$ cat config.mk
export PLATFORM = asap7
export DESIGN_NAME = ahb_decoder_mux
export DESIGN_NICKNAME = d
export VERILOG_FILES = /design/src/rtl/ahb_pkg.sv /design/src/rtl/ahb_default_slave.sv /design/src/rtl/ahb_decoder_mux.sv
export SDC_FILE = /design/constraint.sdc
export NUM_CORES = 1
export LEC_CHECK = 0
export ABC_AREA = 1
export BUFFER_PORTS_ARGS = -buffer_cell BUFx2_ASAP7_75t_R
export CORE_ASPECT_RATIO = 1.4
export CORE_MARGIN = 1.2
export CORE_UTILIZATION = 40
export CORNER = WC
export CTS_CLUSTER_DIAMETER = 30
export DETAILED_ROUTE_END_ITERATION = 16
export PLACE_DENSITY = 0.95
export SLEW_MARGIN = 10
export SYNTH_ARGS = -nofsm -noshare
export SYNTH_HDL_FRONTEND = slang
export SYNTH_SLANG_ARGS = --single-unit
$ cat constraint.sdc
# times in ps, capacitances in fF
create_clock -name HCLK -period 616 [get_ports HCLK]
set_input_delay 0 -clock HCLK [delete_from_list [all_inputs] [get_ports HCLK]]
set_output_delay 0 -clock HCLK [all_outputs]
set_load 3 [all_outputs]
$ cat src/rtl/ahb_pkg.sv
// Shared AHB-Lite encodings and the default-slave state type used by the
// decoder/mux slice.
package ahb_pkg;

  localparam logic [1:0] HTRANS_IDLE   = 2'b00;
  localparam logic [1:0] HTRANS_BUSY   = 2'b01;
  localparam logic [1:0] HTRANS_NONSEQ = 2'b10;
  localparam logic [1:0] HTRANS_SEQ    = 2'b11;

  localparam logic HRESP_OKAY  = 1'b0;
  localparam logic HRESP_ERROR = 1'b1;

  typedef enum logic [1:0] {
    DS_IDLE = 2'b00,
    DS_ERR1 = 2'b01,
    DS_ERR2 = 2'b10
  } ds_state_e;

endpackage

$ cat src/rtl/ahb_default_slave.sv
// Default slave: answers unmapped NONSEQ/SEQ transfers with a two-cycle ERROR
// and keeps a saturating count of the ERROR responses it has issued.
module ahb_default_slave
  import ahb_pkg::*;
#(
  parameter int ERR_CNT_WIDTH = 8
) (
  input  logic                     HCLK,
  input  logic                     HRESETn,
  input  logic                     HREADY,
  input  logic [1:0]               HTRANS,
  input  logic                     unmapped,
  output logic                     HREADYOUT,
  output logic                     HRESP,
  output logic [ERR_CNT_WIDTH-1:0] ERR_COUNT
);

  localparam logic [ERR_CNT_WIDTH-1:0] CNT_ONE = ERR_CNT_WIDTH'(1);
  localparam logic [ERR_CNT_WIDTH-1:0] CNT_MAX = {ERR_CNT_WIDTH{1'b1}};

  ds_state_e                state_q, state_d;
  logic [ERR_CNT_WIDTH-1:0] err_cnt_q, err_cnt_d;
  logic                     active_s;
  logic                     err_req_s;

  always_comb begin
    case (HTRANS)
      HTRANS_NONSEQ, HTRANS_SEQ: active_s = 1'b1;
      HTRANS_IDLE, HTRANS_BUSY:  active_s = 1'b0;
      default:                   active_s = 1'b0;
    endcase
  end

  // Only a completed address phase may start a new ERROR response.
  assign err_req_s = HREADY & unmapped & active_s;

  always_comb begin
    state_d   = state_q;
    err_cnt_d = err_cnt_q;
    case (state_q)
      DS_IDLE: state_d = err_req_s ? DS_ERR1 : DS_IDLE;
      DS_ERR1: begin
        state_d = DS_ERR2;
        if (err_cnt_q != CNT_MAX) begin
          err_cnt_d = err_cnt_q + CNT_ONE;
        end else begin
          err_cnt_d = err_cnt_q;
        end
      end
      DS_ERR2: state_d = err_req_s ? DS_ERR1 : DS_IDLE;
      default: state_d = DS_IDLE;
    endcase
  end

  always_ff @(posedge HCLK or negedge HRESETn) begin
    if (!HRESETn) begin
      state_q   <= DS_IDLE;
      err_cnt_q <= '0;
    end else begin
      state_q   <= state_d;
      err_cnt_q <= err_cnt_d;
    end
  end

  always_comb begin
    case (state_q)
      DS_IDLE: begin HREADYOUT = 1'b1; HRESP = HRESP_OKAY;  end
      DS_ERR1: begin HREADYOUT = 1'b0; HRESP = HRESP_ERROR; end
      DS_ERR2: begin HREADYOUT = 1'b1; HRESP = HRESP_ERROR; end
      default: begin HREADYOUT = 1'b1; HRESP = HRESP_OKAY;  end
    endcase
  end

  assign ERR_COUNT = err_cnt_q;

endmodule

$ cat src/rtl/ahb_decoder_mux.sv
// AHB-Lite address decoder with data-phase response mux and built-in default
// slave for unmapped or disabled regions.
module ahb_decoder_mux
  import ahb_pkg::*;
#(
  parameter int                      DATA_WIDTH      = 32,
  parameter int                      ADDRESS_WIDTH   = 32,
  parameter int                      NO_OF_SLAVES    = 4,
  parameter int                      SLAVE_ADDR_BITS = 4,
  parameter logic [NO_OF_SLAVES-1:0] SLAVE_EN        = {NO_OF_SLAVES{1'b1}},
  parameter int                      ERR_CNT_WIDTH   = 8
) (
  input  logic                               HCLK,
  input  logic                               HRESETn,
  input  logic [ADDRESS_WIDTH-1:0]           HADDR,
  input  logic [1:0]                         HTRANS,
  output logic [NO_OF_SLAVES-1:0]            HSEL,
  input  logic [NO_OF_SLAVES*DATA_WIDTH-1:0] HRDATA_S,
  input  logic [NO_OF_SLAVES-1:0]            HREADYOUT_S,
  input  logic [NO_OF_SLAVES-1:0]            HRESP_S,
  output logic [DATA_WIDTH-1:0]              HRDATA,
  output logic                               HREADY,
  output logic                               HRESP,
  output logic [ERR_CNT_WIDTH-1:0]           ERR_COUNT
);

  localparam int                SEL_W       = NO_OF_SLAVES + 1;
  localparam logic [SEL_W-1:0]  SEL_DEFAULT = {1'b1, {NO_OF_SLAVES{1'b0}}};

  if ((NO_OF_SLAVES < 1) || (NO_OF_SLAVES > (2 ** SLAVE_ADDR_BITS))) begin : g_param_check
    $fatal(1, "ahb_decoder_mux: NO_OF_SLAVES must be in 1..2**SLAVE_ADDR_BITS");
  end

  logic [SLAVE_ADDR_BITS-1:0] idx_s;
  logic [NO_OF_SLAVES-1:0]    hsel_s;
  logic                       mapped_s;
  logic [SEL_W-1:0]           sel_q, sel_d;
  logic                       ds_hreadyout_s;
  logic                       ds_hresp_s;
  logic [DATA_WIDTH-1:0]      rdata_s;
  logic                       ready_s;
  logic                       resp_s;
  logic                       unused_addr_s;

  assign idx_s         = HADDR[ADDRESS_WIDTH-1 -: SLAVE_ADDR_BITS];
  assign unused_addr_s = ^HADDR[ADDRESS_WIDTH-SLAVE_ADDR_BITS-1:0];

  // Disabled or out-of-range regions simply never assert a select bit.
  always_comb begin
    hsel_s = '0;
    for (int i = 0; i < NO_OF_SLAVES; i++) begin
      hsel_s[i] = (idx_s == SLAVE_ADDR_BITS'(i)) & SLAVE_EN[i];
    end
  end

  assign mapped_s = |hsel_s;
  assign HSEL     = hsel_s;

  always_comb begin
    if (HREADY) begin
      sel_d = {~mapped_s, hsel_s};
    end else begin
      sel_d = sel_q;
    end
  end

  always_ff @(posedge HCLK or negedge HRESETn) begin
    if (!HRESETn) begin
      sel_q <= SEL_DEFAULT;
    end else begin
      sel_q <= sel_d;
    end
  end

  ahb_default_slave #(
    .ERR_CNT_WIDTH(ERR_CNT_WIDTH)
  ) u_default_slave (
    .HCLK      (HCLK),
    .HRESETn   (HRESETn),
    .HREADY    (HREADY),
    .HTRANS    (HTRANS),
    .unmapped  (~mapped_s),
    .HREADYOUT (ds_hreadyout_s),
    .HRESP     (ds_hresp_s),
    .ERR_COUNT (ERR_COUNT)
  );

  // sel_q is one-hot, so an AND-OR mux is exact; the default slave returns zero data.
  always_comb begin
    rdata_s = '0;
    ready_s = ds_hreadyout_s & sel_q[NO_OF_SLAVES];
    resp_s  = ds_hresp_s & sel_q[NO_OF_SLAVES];
    for (int i = 0; i < NO_OF_SLAVES; i++) begin
      rdata_s = rdata_s | (HRDATA_S[i*DATA_WIDTH +: DATA_WIDTH] & {DATA_WIDTH{sel_q[i]}});
      ready_s = ready_s | (HREADYOUT_S[i] & sel_q[i]);
      resp_s  = resp_s  | (HRESP_S[i] & sel_q[i]);
    end
  end

  assign HRDATA = rdata_s;
  assign HREADY = ready_s;
  assign HRESP  = resp_s;

endmodule
## Yosys cells after proc, flatten, opt, wreduce, memory -nomap -nowiden

Index checks and enable logic that the tools add are counted.

| storage, ports and cells | value |
|---|---|
| flip-flop bits (word level) | 15 |
| input bits | 172 |
| output and inout port bits | 46 |
| logic and storage cells | 55 |

| operators by class | value |
|---|---|
| $add $sub $neg | 1 |
| eq/ne operators | 9 |
| multiplexer cells | 5 |
| bitwise logic cells | 28 |
| reduce and logical (&&, ||, !) cells | 9 |

Operator list:

| kind | number |
|---|---|
| bitwise AND 32 bit | 4 |
| bitwise OR 32 bit | 3 |
| bitwise AND 1 bit | 12 |
| adder 8 x 1 -> 8 bit, second input constant | 1 |
| equality test 4 x 2 -> 1 bit, second input constant | 2 |
| != test 8 bit, second input constant | 1 |
| bitwise OR 1 bit | 8 |
| OR reduction 2 bit | 4 |
| equality test 2 bit, second input constant | 3 |
| equality test 2 x 1 -> 1 bit, second input constant | 2 |
| equality test 4 x 1 -> 1 bit, second input constant | 1 |
| zero test 2 bit | 2 |
| zero test 4 bit | 1 |
| one-hot mux 2 bit (2 select lines) | 1 |
| OR reduction 4 bit | 1 |
| two-way mux 1 bit | 3 |
| one-hot mux 1 bit (2 select lines) | 1 |
| AND reduction 2 bit | 1 |
| NOT 1 bit | 1 |

## Longest topological paths before layout

| depth | value |
|---|---|
| depth in word-level cells | 11 |
| depth in mapped cells | 7 |
| gate-level depth less buffers | 6 |

## Modules after synthesis

A second synthesis with hierarchy kept.

| second synthesis, totals | value |
|---|---|
| cell total of the unflattened synthesis | 249 |
| area, all modules | 28.621 um^2 |

By module, submodules not included:

| module | times used | cells an instance | area an instance (um^2) | seq. area each (um^2) |
|---|---|---|---|---|
| ahb_decoder_mux | 1 | 185 | 19.523 | 1.895 |
| ahb_default_slave | 1 | 64 | 9.098 | 3.791 |

## Least setup slack after synthesis

Ideal clock, no wire load.

| path | value |
|---|---|
| kind | reg-to-reg |
| start point | register u_default_slave.err_cnt_q[0], in the netlist u_default_slave.ERR_COUNT[0] |
| end point | register u_default_slave.err_cnt_q[6], in the netlist u_default_slave.ERR_COUNT[6] |
| library setup time | 36.4 ps |
| arrival | 288.1 ps |
| required time | 579.6 ps |
| setup slack | 291.6 ps |
| cell stages (with the launch flop) | 7 |
| buffers on the path | 0 |
| period minus slack after synthesis | 324.4 ps |
| path through | DFFASRHQNx1 > NOR2x2 > NAND2x2 > OAI21x1 > INVx3 > OAI21x1 > NAND2x2 |

| between the ends | value |
|---|---|
| longest elaborated chain between the ends | 2 |
| elaborated cells between the ends (all ways) | 3 |
| classes of those cells | add/sub (1); eq/ne (1); reduce/logical (1) |

Ends and longest elaborated chain:

| item | line | source |
|---|---|---|
| start: declaration | ahb_default_slave.sv:22 | `logic [ERR_CNT_WIDTH-1:0] err_cnt_q, err_cnt_d;` |
| start signal: assignment | ahb_default_slave.sv:61 | `err_cnt_q <= err_cnt_d;` |
| branches (longest 2 deep; another with adder 8 x 1 -> 8 bit) | n/a |  |

Several ways; the timed one is not identified.
A chain may end at the register's enable or synchronous reset.

## Final worst setup path

| path | value |
|---|---|
| start point | register sel_q[3] |
| end point | output HRDATA[24] |

| between the ends | value |
|---|---|
| longest elaborated chain between the ends | 2 |

Ends and longest elaborated chain:

| item | line | source |
|---|---|---|
| start: declaration | ahb_decoder_mux.sv:37 | `logic [SEL_W-1:0] sel_q, sel_d;` |
| start signal: assignment | ahb_decoder_mux.sv:71 | `sel_q <= sel_d;` |
| bitwise AND 32 bit | ahb_decoder_mux.sv:94 | `rdata_s = rdata_s \| (HRDATA_S[i*DATA_WIDTH +: DATA_WIDTH] & {DATA_WIDTH{sel_q[i]}});` |
| bitwise OR 32 bit | ahb_decoder_mux.sv:94 |  |
| end: declaration | ahb_decoder_mux.sv:21 | `output logic [DATA_WIDTH-1:0] HRDATA,` |

Every way passes these cells.

==> impl_metrics.json <==
{
  "outcome": "completed",
  "r2r_start": "sel_q[3]$_DFFE_PN0P_",
  "portBuffers": 188,
  "synth_cell_types": 28,
  "placed_area_um2": 40.43,
  "dieArea_um2": 108.2,
  "crit_path_end_kind": "output port",
  "synth_top_area_cell": "DFFASRHQNx1",
  "drive_above_1_share": 0.6241,
  "post_drt_wl_per_cell_um": 2.027,
  "synth_ff_type": "DFFASRHQNx1",
  "pin_count": 218,
  "drv_cap": 0,
  "leakage_nw": 520.1,
  "gr-usage-all-layers": 0.1058,
  "fill_cells": 322,
  "hold_viol": 0,
  "synth-seq-cells": 15,
  "htree_num_levels": 1,
  "min_period_ps": 490.4,
  "via_per_inst": 6.234,
  "synth_seq_area_share": 0.2235,
  "final_cell_mix": "BUFx2, AO21x1, AO22x1, AO21x2",
  "worstSkewPairLatency_ps": 65,
  "max-vdd-ir-drop_v": 0.001006,
  "ys_top_cells_by_area": "DFFASRHQNx1, AO22x1, AO21x1, AO21x2, OAI21x1",
  "drt_iter0_markers": 51,
  "setup_slack_ps": 125.6,
  "dp_slack_ps": 172.1,
  "syn_avg_cell_area_um2": 0.1235,
  "cts.reportedPaths.clkPinSlew_ps": 43,
  "relSlewSlack": 0.3192,
  "synthCells": 206,
  "rsz0062_at_grt": "false",
  "cp_data_arrival_time_ps": 490,
  "crit_path_start": "sel_q[3]$_DFFE_PN0P_",
  "dpl.cell_count": 463,
  "grt_pass1_wl_um": 1478,
  "wl_um": 963,
  "fin_skew_ps": 6.302,
  "final_area_um2": 41.44,
  "core-area_um2": 61.47,
  "fp-row-count": 34,
  "ys_warn_count": 1,
  "worstPathMaxFanout": 27,
  "root_buffer": "BUFx2",
  "grt_pass1_vias": 3052,
  "numCtsBuffers": 3,
  "grt_start_max_net_pins": 34,
  "cts_resized": 0,
  "nNetsFinal": 580,
  "stdcell_count": 475,
  "die_y_um": 11.84,
  "die_x_um": 9.140,
  "r2r_slack_ps": 172,
  "setup_tns_ps": 0,
  "netlist.area_leader.share": 0.2235,
  "timing.final.crit_share": 0.7961,
  "num_vias": 2961,
  "areaGrowthSynthToFinish_pct": 62.87,
  "drv_slew": 0,
  "ant_nets": 0,
  "clockBufferDepth": 2,
  "synth_area_um2": 25.44,
  "async_reset_ff_frac": 1.000,
  "required_ps": 616,
  "dp_hpwl_um": 819,
  "worstMarginPinSlew_ps": 217.9,
  "cts.sinks": 15,
  "diodes": 0,
  "max_freq_mhz": 2039,
  "cts_tree": "done",
  "final_common_cell": "BUFx2",
  "initial_utilization": 0.4139,
  "start_kind": "flop",
  "worst-setup-path-type": "reg2out",
  "p_per_area_nw_per_um2": 4905,
  "place_congestion": 0.5727,
  "setup_viol": 0,
  "drcViolationCount": 0,
  "hp-class": "in2async",
  "drtPass1Iterations": 4,
  "grt.overflow.total": 0
}
-- cells in the mapped netlist, drive strengths merged, types with 2 or more instances --
cell and number:
DFFASRHQN 15, NOR2 9, AND3 6, NAND3 3, AO22 34, XOR2 3
INV 20, BUF 17, OR3 2, AOI21 5, AO21 64, AOI22 2
NAND2 12, OAI21 9
-- worst paths after layout --
path                                                             to  cells past startpoint
max                                                      HRDATA[24]                      6
min                        u_default_slave.ERR_COUNT[6]$_DFFE_PN0P_                      4
max reg2reg                    u_default_slave.state_q[0]$_DFF_PN0_                      5
min reg2reg                                    sel_q[3]$_DFFE_PN0P_                      1
max in group asynchronous                      sel_q[4]$_DFFE_PN1P_                      4
min in group HCLK                              sel_q[2]$_DFFE_PN0P_                      5
-- stage by stage --
step	total power [mW]	hold slack, ps	utilization
final	0.2032	4.172	0.6741
after floorplan	0.1483	-42.84	-
after global routing	0.2118	1.666	0.6741
after detailed placement	0.1870	19.03	0.6577
after global placement	0.1851	18.52	0.6577
after CTS	0.2041	2.836	0.6741
-- power by group --
part	leakage, nW	switching (mW)	total [mW]	internal (mW)
registers	31.6	0.00788	0.0359	0.0280
logic	481	0.0788	0.151	0.0715
clock network	7.07	0.00727	0.0165	0.00920
-- cells by family after synthesis --
kind of cell           count (synthesis)  synth area share
AO/OA/AOI/OAI                        115            0.4917
XOR/XNOR                               3           0.01948
buffers and inverters                 37            0.1026
flip-flops                            15            0.2235
other                                  1          0.001719
AND/OR/NAND/NOR                       35            0.1610
-- layout make-up --
type	instances	area (um2)	area share
Multi-Input combinational cell	153	17.10	0.4127
Timing Repair Buffer	200	14.58	0.3519
Sequential cell	15	5.686	0.1372
Tap cell	68	1.983	0.04785
Inverter	20	1.006	0.02428
Tie cell	15	0.6561	0.01583
Clock buffer	4	0.4228	0.01020
-- worst max-delay path, cell delays in order, from the launching register on --
cell and delay, ps:
DFFASRHQNx1 105, INVx1 111, BUFx2 79, AO22x1 40, AO21x1 25, AO21x2 24, BUFx2 36
-- routing by layer --
layer | routed length (um) | global-route usage | vias up
M7 | 0 | 0 | -
M6 | 0 | 0 | 0
M5 | 107 | 0.06515 | 0
M4 | 113 | 0.03676 | 92
M3 | 417 | 0.2078 | 300
M2 | 324 | 0.2099 | 1442
M1 | - | - | 1127
-- state kept, by name, summed over array words and instances, names as in the netlist --
register,cells
u_default_slave.ERR_COUNT,8
u_default_slave.state_q,2
sel_q,5
-- timing repair --
item / in CTS / in global routing
setup buffers: 0 / 0
hold buffers: 8 / 0
hold endpoints to repair: 19 / 0
No activity file was read; power rests on OpenSTA's default activity.
